### config.mk
export PLATFORM = ihp-sg13g2
export DESIGN_NAME = pipe_hazard_ctrl
export DESIGN_NICKNAME = d
export VERILOG_FILES = /design/src/rtl/pipe_pkg.sv /design/src/rtl/pipe_fwd_sel.sv /design/src/rtl/pipe_hazard_ctrl.sv
export SDC_FILE = /design/constraint.sdc
export NUM_CORES = 1
export LEC_CHECK = 0
export BUFFER_PORTS_ARGS = -buffer_cell sg13g2_buf_2
export CAP_MARGIN = 0
export CORE_MARGIN = 22
export CORE_UTILIZATION = 45
export CTS_BUF_LIST = sg13g2_buf_2 sg13g2_buf_4 sg13g2_buf_8
export DETAILED_ROUTE_END_ITERATION = 8
export PLACE_DENSITY_LB_ADDON = 0.2
export SETUP_SLACK_MARGIN = 0.15
export SLEW_MARGIN = 20
export SYNTH_ARGS = -nofsm -noshare
export SYNTH_HDL_FRONTEND = slang
export SYNTH_SLANG_ARGS = --single-unit
### constraint.sdc
create_clock -name clk -period 2 [get_ports clk]
set_input_delay 0.4 -clock clk [delete_from_list [all_inputs] [get_ports clk]]
set_output_delay 0.4 -clock clk [all_outputs]
set_load 0.1 [all_outputs]
### src/rtl/pipe_pkg.sv
// Shared encodings for the 5-stage pipeline hazard/forwarding control.
package pipe_pkg;

    localparam logic [1:0] FWD_RF  = 2'b00;
    localparam logic [1:0] FWD_WB  = 2'b01;
    localparam logic [1:0] FWD_MEM = 2'b10;

    localparam int BR_EX  = 2;
    localparam int BR_MEM = 3;

    typedef enum logic {
        IDLE    = 1'b0,
        MC_BUSY = 1'b1
    } mc_state_t;

endpackage

### src/rtl/pipe_fwd_sel.sv
// Per-operand forward select: EX/MEM result beats WB data, r0 never forwarded.
module pipe_fwd_sel
    import pipe_pkg::*;
#(
    parameter int REG_W = 5
) (
    input  logic [REG_W-1:0] src,
    input  logic [REG_W-1:0] mem_dst,
    input  logic             mem_regwrite,
    input  logic [REG_W-1:0] wb_dst,
    input  logic             wb_regwrite,
    output logic [1:0]       sel
);

    always_comb begin
        sel = FWD_RF;
        if (mem_regwrite && mem_dst != '0 && mem_dst == src)
            sel = FWD_MEM;
        else if (wb_regwrite && wb_dst != '0 && wb_dst == src)
            sel = FWD_WB;
    end

endmodule

### src/rtl/pipe_hazard_ctrl.sv
// Hazard controller: forwarding selects, load-use stall, multi-cycle EX freeze,
// jump/branch flush generation and a saturating stall-cycle counter.
module pipe_hazard_ctrl
    import pipe_pkg::*;
#(
    parameter int REG_W        = 5,
    parameter int MC_LAT       = 4,
    parameter int BRANCH_STAGE = 3,
    parameter int CNT_W        = 16
) (
    input  logic             clk,
    input  logic             rst,
    input  logic [REG_W-1:0] id_rs,
    input  logic [REG_W-1:0] id_rt,
    input  logic             id_uses_rs,
    input  logic             id_uses_rt,
    input  logic             id_jump,
    input  logic [REG_W-1:0] ex_rs,
    input  logic [REG_W-1:0] ex_rt,
    input  logic [REG_W-1:0] ex_dst,
    input  logic             ex_regwrite,
    input  logic             ex_memread,
    input  logic             mc_start,
    input  logic [REG_W-1:0] mem_dst,
    input  logic             mem_regwrite,
    input  logic [REG_W-1:0] wb_dst,
    input  logic             wb_regwrite,
    input  logic             branch_taken,
    output logic             pc_write,
    output logic             if_id_write,
    output logic             id_ex_bubble,
    output logic             ex_mem_bubble,
    output logic             if_id_flush,
    output logic             id_ex_flush,
    output logic             ex_mem_flush,
    output logic             ex_hold,
    output logic [1:0]       fwd_a,
    output logic [1:0]       fwd_b,
    output logic             mc_done,
    output logic [CNT_W-1:0] stall_cycles
);

    localparam int MC_CW = (MC_LAT > 2) ? $clog2(MC_LAT) : 1;

    mc_state_t        state;
    logic [MC_CW-1:0] mc_cnt;
    logic [1:0]       sel_a, sel_b;
    logic             load_use, freeze, mc_last;

    pipe_fwd_sel #(.REG_W(REG_W)) u_fwd_a (
        .src(ex_rs), .mem_dst(mem_dst), .mem_regwrite(mem_regwrite),
        .wb_dst(wb_dst), .wb_regwrite(wb_regwrite), .sel(sel_a)
    );
    pipe_fwd_sel #(.REG_W(REG_W)) u_fwd_b (
        .src(ex_rt), .mem_dst(mem_dst), .mem_regwrite(mem_regwrite),
        .wb_dst(wb_dst), .wb_regwrite(wb_regwrite), .sel(sel_b)
    );

    // Reset forces every output to its idle value without waiting for a clock.
    assign fwd_a = rst ? FWD_RF : sel_a;
    assign fwd_b = rst ? FWD_RF : sel_b;

    always_comb begin
        load_use = ex_memread && ex_regwrite && ex_dst != '0 &&
                   ((id_uses_rs && id_rs == ex_dst) || (id_uses_rt && id_rt == ex_dst));
        freeze   = (state == MC_BUSY) || mc_start;
        mc_last  = (state == MC_BUSY) && (mc_cnt == '0);

        pc_write      = 1'b1;
        if_id_write   = 1'b1;
        id_ex_bubble  = 1'b0;
        ex_mem_bubble = 1'b0;
        if_id_flush   = 1'b0;
        id_ex_flush   = 1'b0;
        ex_mem_flush  = 1'b0;
        ex_hold       = 1'b0;
        mc_done       = 1'b0;

        if (rst) begin
            // defaults already hold the reset values
        end else if (branch_taken) begin
            if_id_flush  = 1'b1;
            id_ex_flush  = 1'b1;
            ex_mem_flush = (BRANCH_STAGE == BR_MEM);
        end else if (freeze) begin
            // On the last cycle the result is released into EX/MEM.
            pc_write      = 1'b0;
            if_id_write   = 1'b0;
            ex_hold       = !mc_last;
            ex_mem_bubble = !mc_last;
            mc_done       = mc_last;
        end else if (load_use) begin
            pc_write     = 1'b0;
            if_id_write  = 1'b0;
            id_ex_bubble = 1'b1;
        end else if (id_jump) begin
            if_id_flush = 1'b1;
        end
    end

    always_ff @(posedge clk or posedge rst) begin
        if (rst) begin
            state        <= IDLE;
            mc_cnt       <= '0;
            stall_cycles <= '0;
        end else begin
            if (!pc_write && stall_cycles != '1)
                stall_cycles <= stall_cycles + 1'b1;

            if (branch_taken) begin
                state  <= IDLE;
                mc_cnt <= '0;
            end else begin
                case (state)
                    IDLE: if (mc_start) begin
                        state  <= MC_BUSY;
                        mc_cnt <= MC_CW'(MC_LAT - 2);
                    end
                    MC_BUSY: begin
                        if (mc_cnt == '0) state  <= IDLE;
                        else              mc_cnt <= mc_cnt - 1'b1;
                    end
                    default: state <= IDLE;
                endcase
            end
        end
    end

endmodule
### ihp-sg13g2_excerpts/config.mk
# Excerpt of ihp-sg13g2/config.mk
# A value set with ?= is a default, which the design's own settings replace.
export DONT_USE_CELLS += \
sg13g2_lgcp_1 \
sg13g2_sighold \
sg13g2_slgcp_1 \
sg13g2_dfrbp_2
export CORE_MARGIN ?= 17.5
export PLACE_DENSITY ?= 0.65
export MIN_ROUTING_LAYER    ?= Metal2
export MAX_ROUTING_LAYER    ?= Metal5
### ihp-sg13g2_excerpts/tech.lef
# Excerpt of ihp-sg13g2/lef/sg13g2_tech.lef
LAYER Metal2
  TYPE ROUTING ;
  DIRECTION VERTICAL ;
  PITCH 0.48 ;
  WIDTH 0.20 ;
END Metal2
LAYER Metal3
  TYPE ROUTING ;
  DIRECTION HORIZONTAL ;
  PITCH 0.42 ;
  WIDTH 0.20 ;
END Metal3
LAYER Metal4
  TYPE ROUTING ;
  DIRECTION VERTICAL ;
  PITCH 0.48 ;
  WIDTH 0.20 ;
END Metal4
LAYER Metal5
  TYPE ROUTING ;
  DIRECTION HORIZONTAL ;
  PITCH 0.42 ;
  WIDTH 0.20 ;
END Metal5
# Excerpt of ihp-sg13g2/lef/sg13g2_stdcell.lef
SITE CoreSite
  CLASS CORE ;
  SIZE 0.48 BY 3.78 ;
END CoreSite
### ihp-sg13g2_excerpts/setRC.tcl
# Excerpt of ihp-sg13g2/setRC.tcl
# Resistance in kohm and capacitance in pF, per um of wire. Final timing uses extracted values instead.
set_layer_rc -layer Metal2 -resistance 2.53519E-03 -capacitance 1.69121E-04
set_layer_rc -layer Metal3 -resistance 1.54329E-03 -capacitance 1.82832E-04
set_layer_rc -layer Metal4 -resistance 6.31424E-04 -capacitance 1.66454E-04
set_layer_rc -layer Metal5 -resistance 6.84051E-04 -capacitance 8.57431E-05
set_wire_rc -signal -resistance 2.07259E-03 -capacitance 1.73072E-04
set_wire_rc -clock -resistance 2.48603E-03 -capacitance 1.44812E-04
### ihp-sg13g2_excerpts/cells.lib
/* Parts of the Liberty data used for synthesis and timing (excerpt, values as in the source).
   Cells: for some kinds of gate, the type with the most instances after synthesis (run 1). Some
   cells of the worst setup path after synthesis (run 1) are included. Some of that path's arcs have
   their delay table, with only the index points near the path's slews and loads. The other tables
   are samples, cut to their first index points. Other cells, attributes and tables are omitted. */
/* ihp-sg13g2/lib/sg13g2_stdcell_typ_1p20V_25C.lib */
library (sg13g2_stdcell_typ_1p20V_25C) {
  delay_model : table_lookup;
  capacitive_load_unit (1,pf);
  leakage_power_unit : "1pW";
  time_unit : "1ns";
  voltage_unit : "1V";
  nom_temperature : 25;
  nom_voltage : 1.2;
  operating_conditions (sg13g2_stdcell_typ_1p20V_25C) {
    process : 1;
    temperature : 25;
    voltage : 1.2;
  }
  lu_table_template (TIMING_DELAY_7x7ds1) {
    variable_1 : input_net_transition;
    variable_2 : total_output_net_capacitance;
  }
  power_lut_template (passive_POWER_7x1ds1) {
    variable_1 : input_transition_time;
  }
  cell (sg13g2_and2_1) {
    area : 9.072;
    cell_leakage_power : 137.61;
    pin (X) {
      direction : "output";
      function : "(A*B)";
      max_capacitance : 0.3;
    }
    pin (A) {
      direction : "input";
      capacitance : 0.00254256;
      rise_capacitance : 0.00254437;
      fall_capacitance : 0.00254074;
    }
    pin (B) {
      direction : "input";
      capacitance : 0.00253612;
      rise_capacitance : 0.0025895;
      fall_capacitance : 0.00248274;
    }
  }
  cell (sg13g2_dfrbpq_1) {
    area : 48.9888;
    cell_leakage_power : 510.516;
    pin (Q) {
      direction : "output";
      function : "IQ";
      max_capacitance : 0.3;
    }
    pin (CLK) {
      direction : "input";
      capacitance : 0.00276968;
      rise_capacitance : 0.00296935;
      fall_capacitance : 0.00253673;
      internal_power () {
        rise_power (passive_POWER_7x1ds1) {
          index_1 ("0.0186, 0.0966, 0.174");
          values ( \
            "0.0110468, 0.0106605, 0.0106869" \
          );
        }
      }
    }
    pin (D) {
      direction : "input";
      capacitance : 0.00141962;
      rise_capacitance : 0.00140953;
      fall_capacitance : 0.00142972;
    }
    pin (RESET_B) {
      direction : "input";
      capacitance : 0.00508666;
      rise_capacitance : 0.00509659;
      fall_capacitance : 0.00507838;
    }
    ff (IQ,IQN) {
      clear : "RESET_B'";
      clocked_on : "CLK";
      next_state : "D";
    }
  }
  cell (sg13g2_inv_1) {
    area : 5.4432;
    pin (Y) {
      direction : "output";
      function : "!(A)";
      max_capacitance : 0.3;
      timing () {
        related_pin : "A";
        timing_sense : negative_unate;
        timing_type : combinational;
        cell_rise (TIMING_DELAY_7x7ds1) {
          index_1 ("0.0186, 0.0966, 0.174");
          index_2 ("0.0648, 0.108, 0.18, 0.3");
          values ( \
            "0.199515, 0.318905, 0.518173, 0.849492", \
            "0.243951, 0.363448, 0.563548, 0.894211", \
            "0.285953, 0.405855, 0.604919, 0.93662" \
          );
        }
      }
    }
    pin (A) {
      direction : "input";
      capacitance : 0.00286745;
      rise_capacitance : 0.0029192;
      fall_capacitance : 0.00281571;
    }
  }
  cell (sg13g2_nand3_1) {
    area : 9.072;
    pin (Y) {
      direction : "output";
      function : "!(A*B*C)";
      max_capacitance : 0.3;
      timing () {
        related_pin : "B";
        timing_sense : negative_unate;
        timing_type : combinational;
        cell_fall (TIMING_DELAY_7x7ds1) {
          index_1 ("0.3294, 0.6408");
          index_2 ("0.001, 0.0234, 0.039");
          values ( \
            "0.119542, 0.308527, 0.411013", \
            "0.151558, 0.395689, 0.514605" \
          );
        }
      }
    }
    pin (A) {
      direction : "input";
      capacitance : 0.00287977;
      rise_capacitance : 0.00291574;
      fall_capacitance : 0.0028438;
    }
    pin (B) {
      direction : "input";
      capacitance : 0.00300949;
      rise_capacitance : 0.00311491;
      fall_capacitance : 0.00290407;
    }
    pin (C) {
      direction : "input";
      capacitance : 0.00297917;
      rise_capacitance : 0.00310025;
      fall_capacitance : 0.00285809;
    }
  }
  cell (sg13g2_nand4_1) {
    area : 10.8864;
    cell_leakage_power : 91.5718;
    pin (Y) {
      direction : "output";
      function : "!(A*B*C*D)";
      max_capacitance : 0.3;
    }
    pin (A) {
      direction : "input";
      capacitance : 0.00287103;
      rise_capacitance : 0.00290247;
      fall_capacitance : 0.00283958;
    }
    pin (B) {
      direction : "input";
      capacitance : 0.00301034;
      rise_capacitance : 0.00310698;
      fall_capacitance : 0.00291369;
    }
    pin (C) {
      direction : "input";
      capacitance : 0.00302907;
      rise_capacitance : 0.00313842;
      fall_capacitance : 0.00291972;
    }
    pin (D) {
      direction : "input";
      capacitance : 0.00299934;
      rise_capacitance : 0.00312127;
      fall_capacitance : 0.00287742;
    }
  }
  cell (sg13g2_nor4_1) {
    area : 10.8864;
    pin (Y) {
      direction : "output";
      function : "!(A+B+C+D)";
      max_capacitance : 0.3;
      timing () {
        related_pin : "D";
        timing_sense : negative_unate;
        timing_type : combinational;
        cell_rise (TIMING_DELAY_7x7ds1) {
          index_1 ("0.0186, 0.0966, 0.174");
          index_2 ("0.039, 0.0648, 0.108, 0.18");
          values ( \
            "0.524092, 0.827121, 1.33399, 2.17858", \
            "0.550425, 0.854404, 1.36177, 2.2068", \
            "0.577371, 0.881373, 1.38924, 2.23396" \
          );
        }
      }
    }
    pin (A) {
      direction : "input";
      capacitance : 0.00298675;
      rise_capacitance : 0.0029524;
      fall_capacitance : 0.00302109;
    }
    pin (B) {
      direction : "input";
      capacitance : 0.003003;
      rise_capacitance : 0.00299387;
      fall_capacitance : 0.00301212;
    }
    pin (C) {
      direction : "input";
      capacitance : 0.00297233;
      rise_capacitance : 0.00298617;
      fall_capacitance : 0.00295848;
    }
    pin (D) {
      direction : "input";
      capacitance : 0.00283259;
      rise_capacitance : 0.00292446;
      fall_capacitance : 0.00274073;
    }
  }
  cell (sg13g2_or4_1) {
    area : 14.5152;
    pin (X) {
      direction : "output";
      function : "(A+B+C+D)";
      max_capacitance : 0.3;
      timing () {
        related_pin : "A";
        timing_sense : positive_unate;
        timing_type : combinational;
        cell_fall (TIMING_DELAY_7x7ds1) {
          index_1 ("0.0966, 0.174");
          index_2 ("0.001, 0.0234");
          values ( \
            "0.21251, 0.299456", \
            "0.231399, 0.318971" \
          );
        }
      }
    }
    pin (A) {
      direction : "input";
      capacitance : 0.00258785;
      rise_capacitance : 0.00260102;
      fall_capacitance : 0.00257468;
    }
    pin (B) {
      direction : "input";
      capacitance : 0.00249715;
      rise_capacitance : 0.00253225;
      fall_capacitance : 0.00246206;
    }
    pin (C) {
      direction : "input";
      capacitance : 0.00246439;
      rise_capacitance : 0.00251537;
      fall_capacitance : 0.00241342;
    }
    pin (D) {
      direction : "input";
      capacitance : 0.00238229;
      rise_capacitance : 0.00248657;
      fall_capacitance : 0.00227801;
    }
  }
  cell (sg13g2_xnor2_1) {
    area : 14.5152;
    cell_leakage_power : 194.767;
    pin (Y) {
      direction : "output";
      function : "!(A^B)";
      max_capacitance : 0.3;
    }
    pin (A) {
      direction : "input";
      capacitance : 0.00562179;
      rise_capacitance : 0.00565498;
      fall_capacitance : 0.0055886;
    }
    pin (B) {
      direction : "input";
      capacitance : 0.00508831;
      rise_capacitance : 0.00510961;
      fall_capacitance : 0.00506701;
    }
  }
}
# The excerpt's cells in the synthesized netlist (run 1)
[synth_cell_usage]
columns = ["lib_cell", "count", "total_area_um2"]
rows = [
  ["xnor2_1", 22, 319.3],
  ["dfrbpq_1", 19, 930.8],
  ["and2_1", 14, 127.0],
  ["nand4_1", 13, 141.5],
  ["nand3_1", 8, 72.6],
  ["nor4_1", 6, 65.3],
  ["inv_1", 5, 27.2],
  ["or4_1", 3, 43.5],
  ["types not in the excerpt (16)", 62, 780.1],
  ["all cells", 152, 2507.4],
]

# Worst setup path after synthesis (run 1), arc by arc
# No wires, ideal clock.
[synth_launch]
kind = "input to output"
input_arrival_ns = 0.4000
[synth_path_arcs]
columns = ["lib_cell", "pins", "edge_in_out", "input_slew_ns", "fanout", "load_cap_pF", "arc_delay_ns", "t_out_ns"]
rows = [
  ["inv_1", "A->Y", "fall->rise", 0.0000, 24, 0.1101, 0.3142, 0.7142],
  ["nand3_1", "B->Y", "rise->fall", 0.4490, 2, 0.0052, 0.1708, 0.8849],
  ["or4_1", "A->X", "fall->fall", 0.1215, 1, 0.0027, 0.2254, 1.1103],
  ["nor4_1", "D->Y", "fall->rise", 0.0415, 1, 0.1000, 1.2482, 2.3585],
]
[synth_capture]
arrival_ns = 2.3585
t_required_ns = 1.6000
setup_slack_ns = -0.7585

==> results of run 1 <==
power groups by stage:
stage	clock network (uW)	registers (uW)	logic [uW]
3_5_place_dp	0	629	399
5_1_grt	195	628	416
4_1_cts	182	622	400
6_report	178	622	397
2_1_floorplan	0	788	135
3_3_place_gp	0	624	392
kinds of logic (layout without fill, tap and decap cells):
logic type	count (synthesis)	count (layout)
AO/OA/AOI/OAI	6	6
XOR/XNOR	44	44
buffers and inverters	13	95
flip-flops	19	19
multiplexers	1	1
AND/OR/NAND/NOR	69	69
worst max path at each step:
stage | startpoint | cells past startpoint | slack [ns] | to
6_report | ex_dst[2] | 8 | 0.21 | if_id_write
3_5_place_dp | ex_dst[2] | 8 | 0.16 | if_id_flush
4_1_cts | ex_dst[2] | 8 | 0.16 | if_id_flush
3_3_place_gp | ex_dst[2] | 8 | 0.21 | if_id_flush
5_1_grt | ex_dst[0] | 8 | 0.12 | if_id_write
2_1_floorplan | ex_dst[2] | 8 | 0.06 | pc_write
cells in the final DEF, fill, tap and decap left out:
master    netlist  routed
a22oi_1         3       3
and2_1         14      14
and3_1          3       3
and3_2          1       1
and4_1          3       3
buf_1           4       9
buf_2           2      75
buf_4           0       5
dfrbpq_1       19      19
inv_1           5       5
inv_8           0       1
mux2_1          1       1
nand2_1         3       2
nand2_2         0       1
nand2b_1        5       5
nand3_1         8       8
nand4_1        13      13
nor2_1          6       5
nor2_2          0       1
nor3_1          2       1
nor3_2          0       1
nor4_1          6       4
nor4_2          2       4
o21ai_1         3       3
or4_1           3       3
xnor2_1        22      22
xor2_1         22      22
per-stage QoR:
step,hold WS (ns),cells,cell area (um^2),utilization,setup slack (ns)
after floorplan,0.291,152,2570,-,0.0621
after global placement,0.281,226,3170,0.593,0.209
after detailed placement,0.284,226,3170,0.593,0.163
after CTS,0.294,232,3250,0.608,0.161
after global routing,0.306,234,3260,0.611,0.119
final,0.290,234,3260,0.611,0.210
layer usage:
metal   part of all wire  GRT usage  up-vias
Metal5           0.00099          0        -
Metal4             0.011          0        2
Metal3              0.40     0.0856       22
Metal2              0.59      0.160      568
Metal1                 -          -      707
layout make-up:
| cell class | count | area, um^2 | area share |
|---|---|---|---|
| Clock buffer | 5 | 72.6 | 0.0222 |
| Inverter | 5 | 39.9 | 0.0122 |
| Clock inverter | 1 | 5.44 | 0.00167 |
| Sequential cell | 19 | 931 | 0.285 |
| Multi-Input combinational cell | 120 | 1470 | 0.450 |
| Timing Repair Buffer | 84 | 746 | 0.228 |
registers in the layout, indices dropped and copies added (netlist names):
name / cells
mc_cnt: 2
state: 1
stall_cycles: 16
critical path: cells and delay by family:
kind            cells  cell delay, ns
compound gates      2            0.28
buf+inv             3            0.39
simple gates        2            0.20
xor+xnor            1            0.11
==> out/results.ini, run 1 <==
[timing]
fin_worst_skew_ns = 0.00707
final-max-slew-violation-count = 0
hold_viol = 0
setup_tns_ns = 0
max_freq_ghz = 0.559
relSlewSlack = 0.861
period_share = 0.895
rsz0062_at_grt = yes
setup_viol = 0
fin_crit_ns = 1.79
tightest_slew_ns = 0.347
drv_fanout = 0

[power]
p_sw_uw = 405
power.density_mw_per_mm2 = 367
vdd_drop_max_v = 0.00172
power.total_uw = 1200
p_leak_uw = 0.149
combPwrFrac = 0.332
p_int_uw = 792
power_frac_seq = 0.520
switching_share = 0.339
p_clk_frac = 0.149

[clock_network]
clkSlewWorstSetupHoldPaths_ns = 0.04
cts_setup_buffers = 0
cts_tree = done
clock-sinks = 19
clk_latency_ns = 0.19
cts_made_buffers = 5
cts_root_buffer = buf_4
clockBufferDepth = 2
cts_max_level = 2
cts_hold_buf = 0
cts_resized = 0

[logic_synthesis]
ys_types = 24
ys_seq_area_frac = 0.371
synth_top_area_frac = 0.371
synth.top_cells.by_area = dfrbpq_1 (37%), xnor2_1 (13%), xor2_1 (13%)
yosysWarnings = 1
ys_ff_latch = 19
synth-simple-area-share = 0.286
syn_avg_cell_area_um2 = 16.5
synthTopCellsByCount = xnor2_1 (22), xor2_1 (22), dfrbpq_1 (19)
synth_comb_area_leader = simple AND/OR/NAND/NOR gates
synthFlopType = dfrbpq_1
syn_nets = 198
netlist.top_cell.by_area = dfrbpq_1
synth_compound_area_frac = 0.0238
synth_xor_area_frac = 0.255
synthMuxAreaShare = 0.00724
syn-cell-area_mm2 = 0.00251
syn_inst = 152

[critical_path]
crit_fanout = 3
cp_common_cell = buf_2
crit_slowest_cell = buf_2
crit_type = in -> out
crit_required_ns = 1.60
critPathCaptureType = output pin
r2r_setup_slack_ns = 0.65
cp.arrival_ns = 1.39
cp_cell_sequence = buf_2 > xor2_1 > nor4_2 > a22oi_1 > o21ai_1 > buf_2 > nand2_2 > buf_2
r2r_end = stall_cycles[2]$_DFFE_PP0P_
critPathLaunchType = input port
reg2reg_from = stall_cycles[7]$_DFFE_PP0P_
critPathMaxStageDelay_ns = 0.20
r2r_cells = 5

[run_status]
status = finished, final reports clean

[global_route]
overflow = 0
grt_pass1_vias = 1377
antenna_found_initial = 0
grt_max_degree = 9
grt_usage = 0.0590
grt_pass1_wl_um = 9080

[placement]
place.detailed.hpwl_um = 5200
portBuffers = 74
gp_congestion = 0.571

[min_path]
min_to = stall_cycles[12]$_DFFE_PP0P_
min_path_type = reg -> reg
whs_path_depth = 1
hp-start = stall_cycles[12]$_DFFE_PP0P_

[layout]
n_antenna_cell = 0
area_growth_pct = 30.2
drive_above_1_share = 0.380
nets = 281
fillers = 291

[floorplanning]
fp-row-count = 19
die_height_um = 119
num_io_pins = 75
start_util = 0.469
dieArea_mm2 = 0.0141
fp.dieW_um = 119
coreArea_mm2 = 0.00534
well_tap_count = 0

[detailed_routing]
drc = 0
wl_metal4_um = 65
wl_metal3_um = 2440
wl_metal2_um = 3550
vias = 1299
antenna_left = 0
dr.pass1.iters = 4
vias_per_cell = 5.55
routed_wl_um = 6060
wl_per_cell_um = 25.9
drtIter0Drc = 56

[flow_run]
max_cap_violations = 0

No activity file was read; power rests on OpenSTA's default activity.
==> run 2, diff against run 1 <==
BUFFER_PORTS_ARGS = -buffer_cell sg13g2_buf_1   (was -buffer_cell sg13g2_buf_2)
SETUP_SLACK_MARGIN = not set   (was 0.15)
clock period = 1.8 ns   (was 2 ns; I/O delays follow)
==> out/results.ini, run 2 (synthesized netlist as in run 1, its figures left out) <==
[min_path]
whs_path_depth = 1  ; unchanged
min_to = stall_cycles[12]$_DFFE_PP0P_  ; unchanged
hp-start = stall_cycles[12]$_DFFE_PP0P_  ; unchanged
min_path_type = reg -> reg  ; unchanged

[layout]
fillers = 298  ; was 291
n_antenna_cell = 0  ; unchanged
top_regs = stall_cycles x16, mc_cnt x2, state x1  ; unchanged
nets = 279  ; was 281
layout.cells.non_filler = 232  ; was 234
area_growth_pct = 29.1  ; was 30.2%
final_common_cell = buf_1  ; was buf_2
drive_above_1_share = 0.108  ; was 0.380
final_cell_mix = buf_1 (71), xor2_1 (22), xnor2_1 (22)  ; was buf_2 (75), xor2_1 (22), xnor2_1 (22)
top_register = stall_cycles  ; unchanged
largest_reg_flops = 16  ; unchanged

[clock_network]
clk_latency_ns = 0.19  ; about the same
clockBufferDepth = 2  ; unchanged
cts_max_level = 2  ; unchanged
cts_resized = 0  ; unchanged
cts_root_buffer = buf_4  ; unchanged
clkSlewWorstSetupHoldPaths_ns = 0.04  ; about the same
cts_tree = done  ; unchanged
clock-sinks = 19  ; unchanged
cts_hold_buf = 0  ; unchanged
cts_setup_buffers = 0  ; unchanged
cts_made_buffers = 5  ; unchanged

[power]
power.density_mw_per_mm2 = 404  ; was 367 mW/mm^2
p_leak_uw = 0.147  ; was 0.149 uW
vdd_drop_max_v = 0.00321  ; was 0.00172 V

[global_route]
grt_max_degree = 9  ; unchanged
overflow = 0  ; unchanged
grt_pass1_vias = 1331  ; was 1377
antenna_found_initial = 0  ; unchanged
grt_usage = 0.0588  ; was 0.0590
grt_pass1_wl_um = 8920  ; was 9080 um

[timing]
setup_viol = 0  ; unchanged
period_share = 0.947
max_freq_ghz = 0.587
tightest_slew_ns = 0.439  ; was 0.347 ns
setup_tns_ns = 0  ; unchanged
holdWs_ns = 0.291  ; was 0.290 ns
fin_crit_ns = 1.70
drv_fanout = 0  ; unchanged
worst_slack_ns = 0.0958  ; was 0.210 ns
fin_worst_skew_ns = 0.00664  ; was 0.00707 ns
hold_viol = 0  ; unchanged
rsz0062_at_grt = no  ; was yes
final-max-slew-violation-count = 0  ; unchanged
relSlewSlack = 0.825  ; was 0.861

[floorplanning]
well_tap_count = 0  ; unchanged
fp.dieW_um = 119  ; unchanged
num_io_pins = 75  ; unchanged
fp-row-count = 19  ; unchanged
coreArea_mm2 = 0.00534  ; unchanged
die_height_um = 119  ; unchanged
start_util = 0.469  ; unchanged
dieArea_mm2 = 0.0141  ; unchanged

[detailed_routing]
antenna_left = 0  ; unchanged
drc = 0  ; unchanged
vias = 1304  ; was 1299
routed_wl_um = 5830  ; was 6060 um
dr.pass1.iters = 6  ; was 4
wl_per_cell_um = 25.1  ; was 25.9 um
vias_per_cell = 5.62  ; was 5.55
drtIter0Drc = 63  ; was 56

[placement]
portBuffers = 74  ; unchanged
gp_congestion = 0.572  ; was 0.571
place.detailed.hpwl_um = 5230  ; was 5200 um
pre_cts_ws_ns = 0.0115  ; was 0.163 ns
dp.cells = 226  ; unchanged

[critical_path]
crit_type = in -> out  ; unchanged
r2r_cells = 5  ; unchanged
critPathCaptureType = output pin  ; unchanged
r2r_setup_slack_ns = 0.46  ; was 0.65 ns
critPathLaunchType = input port  ; unchanged
crit_fanout = 3  ; unchanged
r2r_end = stall_cycles[3]$_DFFE_PP0P_  ; was stall_cycles[2]$_DFFE_PP0P_
cp.arrival_ns = 1.34  ; was 1.39 ns
reg2reg_from = stall_cycles[7]$_DFFE_PP0P_  ; unchanged
cp-startpoint = ex_dst[0]  ; was ex_dst[2]
crit_required_ns = 1.44  ; was 1.60 ns

[flow_run]
max_cap_violations = 0  ; unchanged

[run_status]
status = finished, final reports clean  ; unchanged

run 2: critical path, cell delays in order:
cell and delay, ns:
buf_1 0.09, xor2_1 0.12, nor4_2 0.14, a22oi_1 0.12
o21ai_1 0.20, o21ai_1 0.09, and2_1 0.10, buf_8 0.11
run 2: worst max path at each step:
| stage | end | slack, ns | depth (start not counted) |
|---|---|---|---|
| 5_1_grt | if_id_flush | 0.01 | 8 |
| 4_1_cts | if_id_flush | 0.09 | 8 |
| 3_5_place_dp | stall_cycles[9]$_DFFE_PP0P_ | 0.01 | 9 |
| 6_report | if_id_flush | 0.1 | 8 |
| 2_1_floorplan | pc_write | -0.06 | 8 |
| 3_3_place_gp | stall_cycles[10]$_DFFE_PP0P_ | 0.09 | 9 |
run 2: final cells by class:
class	count	area, um^2	share of cell area
Sequential cell	19	931	0.288
Multi-Input combinational cell	120	1470	0.454
Inverter	5	39.9	0.0123
Clock buffer	5	72.6	0.0224
Timing Repair Buffer	82	719	0.222
Clock inverter	1	5.44	0.00168
run 2: report_power, final:
part | total [uW] | switching, uW | internal (uW)
Sequential | 690 | 38.3 | 652
Combinational | 421 | 315 | 106
Clock | 197 | 93.7 | 104
Total | 1310 | 447 | 862
run 2: through the flow:
stage / power (uW) / cell area, um^2 / utilization
after floorplan: 1030 / 2570 / -
after global placement: 1110 / 3160 / 0.591
after detailed placement: 1120 / 3160 / 0.591
after CTS: 1320 / 3240 / 0.606
after global routing: 1370 / 3240 / 0.606
final: 1310 / 3240 / 0.606
run 2: layer usage:
metal,GRT usage,up-vias,routed length (um)
Metal2,0.166,569,3450
Metal1,-,706,-
Metal3,0.0810,29,2250
Metal5,0,-,0
Metal4,0,0,131
==> run 3, diff against run 2 <==
BUFFER_PORTS_ARGS = not set   (was -buffer_cell sg13g2_buf_1)
DONT_BUFFER_PORTS = 1   (was not set)
HOLD_SLACK_MARGIN = 0.08   (was not set)
clock period = 1.79 ns   (was 1.8 ns; I/O delays follow)
==> out/results.ini, run 3 (synthesized netlist as in run 1, its figures left out) <==
[run_status]
status = finished, final reports clean  ; unchanged

[placement]
gp_congestion = 0.602  ; was 0.572
pre_cts_ws_ns = 0.0782  ; was 0.0115 ns
placed_area_mm2 = 0.00278  ; was 0.00316 mm^2
place.detailed.hpwl_um = 4850  ; was 5230 um
portBuffers = 0  ; was 74

[layout]
largest_reg_flops = 16  ; unchanged
final_util = 0.535  ; was 0.606
n_antenna_cell = 0  ; unchanged
fin_area_mm2 = 0.00286  ; was 0.00324 mm^2
area_growth_pct = 14.0  ; was 29.1%
nets = 231  ; was 279
final_common_cell = buf_1  ; unchanged
top_register = stall_cycles  ; unchanged
drive_above_1_share = 0.130  ; was 0.108
top_regs = stall_cycles x16, mc_cnt x2, state x1  ; unchanged
final_cell_mix = buf_1 (24), xor2_1 (22), xnor2_1 (22)  ; was buf_1 (71), xor2_1 (22), xnor2_1 (22)

[critical_path]
crit_required_ns = 1.43  ; was 1.44 ns
critPathMaxStageDelay_ns = 0.20  ; about the same
cp_cell_sequence = xor2_1 > nor4_2 > a22oi_1 > o21ai_1 > o21ai_1 > and2_1 > buf_8  ; was buf_1 > xor2_1 > nor4_2 > a22oi_1 > o21ai_1 > o21ai_1 > and2_1 > buf_8
cp.arrival_ns = 1.24  ; was 1.34 ns
crit_fanout = 3  ; unchanged
cp_common_cell = o21ai_1  ; unchanged
crit_slowest_cell = o21ai_1  ; unchanged
crit_type = in -> out  ; unchanged
critPathLaunchType = input port  ; unchanged
critPathCaptureType = output pin  ; unchanged

[min_path]
min_path_type = in -> reg  ; was reg -> reg

[clock_network]
cts_resized = 0  ; unchanged
cts_root_buffer = buf_4  ; unchanged
cts_setup_buffers = 0  ; unchanged
cts_made_buffers = 5  ; unchanged
cts_tree = done  ; unchanged
clock-sinks = 19  ; unchanged
cts_hold_buf = 0  ; unchanged
cts_max_level = 2  ; unchanged
clk_latency_ns = 0.19  ; about the same
clockBufferDepth = 2  ; unchanged
clkSlewWorstSetupHoldPaths_ns = 0.04  ; about the same

[detailed_routing]
routed_wl_um = 5520  ; was 5830 um
drc = 0  ; unchanged
dr.pass1.iters = 4  ; was 6
drtIter0Drc = 65  ; was 63
wl_per_cell_um = 30.0  ; was 25.1 um
vias = 1121  ; was 1304
antenna_left = 0  ; unchanged
vias_per_cell = 6.09  ; was 5.62

[flow_run]
max_cap_violations = 0  ; unchanged

[global_route]
grt_max_degree = 9  ; unchanged
grt_usage = 0.0542  ; was 0.0588
grt_pass1_vias = 1203  ; was 1331
grt_pass1_wl_um = 8260  ; was 8920 um
overflow = 0  ; unchanged
antenna_found_initial = 0  ; unchanged

[floorplanning]
die_height_um = 119  ; unchanged
dieArea_mm2 = 0.0141  ; unchanged
coreArea_mm2 = 0.00534  ; unchanged
fp.dieW_um = 119  ; unchanged
fp-row-count = 19  ; unchanged
well_tap_count = 0  ; unchanged
num_io_pins = 75  ; unchanged
start_util = 0.469  ; unchanged

[timing]
fin_crit_ns = 1.60
setup_viol = 0  ; unchanged
worst_slack_ns = 0.194  ; was 0.0958 ns
relSlewSlack = 0.807  ; was 0.825
rsz0062_at_grt = no  ; unchanged
fin_worst_skew_ns = 0.00588  ; was 0.00664 ns
drv_fanout = 0  ; unchanged
final-max-slew-violation-count = 0  ; unchanged
period_share = 0.892
max_freq_ghz = 0.627
tightest_slew_ns = 0.485  ; was 0.439 ns
hold_viol = 0  ; unchanged

[power]
p_leak_uw = 0.168  ; was 0.147 uW
vdd_drop_max_v = 0.00347  ; was 0.00321 V
power.density_mw_per_mm2 = 446  ; was 404 mW/mm^2

-- run 3: changes by cell type in the layout (fill, tap and decap cells not counted) --
cell / change
buf_8: -2
buf_1: -47
buf_2: +1
-- run 3: power by group --
group / total, uW / internal, uW / switching, uW
sequential: 670 / 655 / 15.7
combinational: 406 / 91.2 / 314
clock: 199 / 104 / 94.6
total: 1280 / 850 / 425
-- run 3: routing by layer --
metal | up-vias | global-route usage | wire length [um]
Metal1 | 607 | - | -
Metal2 | 512 | 0.140 | 3120
Metal3 | 2 | 0.0843 | 2380
Metal4 | 0 | 0 | 16
Metal5 | - | 0 | 0
-- run 3: through the flow --
stage / hold WS [ns] / cells / power, uW / setup TNS (ns)
final: 0.221 / 184 / 1280 / 0
after global routing: 0.214 / 184 / 1320 / 0
after CTS: 0.215 / 184 / 1290 / 0
after detailed placement: 0.299 / 178 / 1090 / 0
after global placement: 0.297 / 178 / 1080 / 0
after floorplan: 0.291 / 152 / 1030 / -0.0999
-- run 3: area by class of cell --
class,count,area (um^2)
repair buffers,34,339
multi-input cells,120,1470
clock buffers,5,72.6
fillers,311,2490
flip-flops and latches,19,931
clock inverters,1,5.44
inverters,5,39.9
-- run 3: path summary, 6_finish.rpt --
check / start / endpoint / slack [ns] / cells after the start
min: branch_taken / mc_cnt[1]$_DFFE_PP0P_ / 0.22 / 1
max reg2reg: stall_cycles[8]$_DFFE_PP0P_ / stall_cycles[2]$_DFFE_PP0P_ / 0.51 / 5
min in group asynchronous: rst / state$_DFF_PP0_ / 0.30 / 1
max in group asynchronous: rst / stall_cycles[12]$_DFFE_PP0P_ / 1.06 / 3
min reg2reg: stall_cycles[5]$_DFFE_PP0P_ / stall_cycles[5]$_DFFE_PP0P_ / 0.31 / 1
max: ex_dst[2] / if_id_flush / 0.19 / 7
-- run 3: critical path, delay by kind of cell --
| family | cells | cell delay [ns] |
|---|---|---|
| compound gates | 3 | 0.42 |
| simple gates | 2 | 0.25 |
| buf+inv | 1 | 0.11 |
| xor+xnor | 1 | 0.10 |
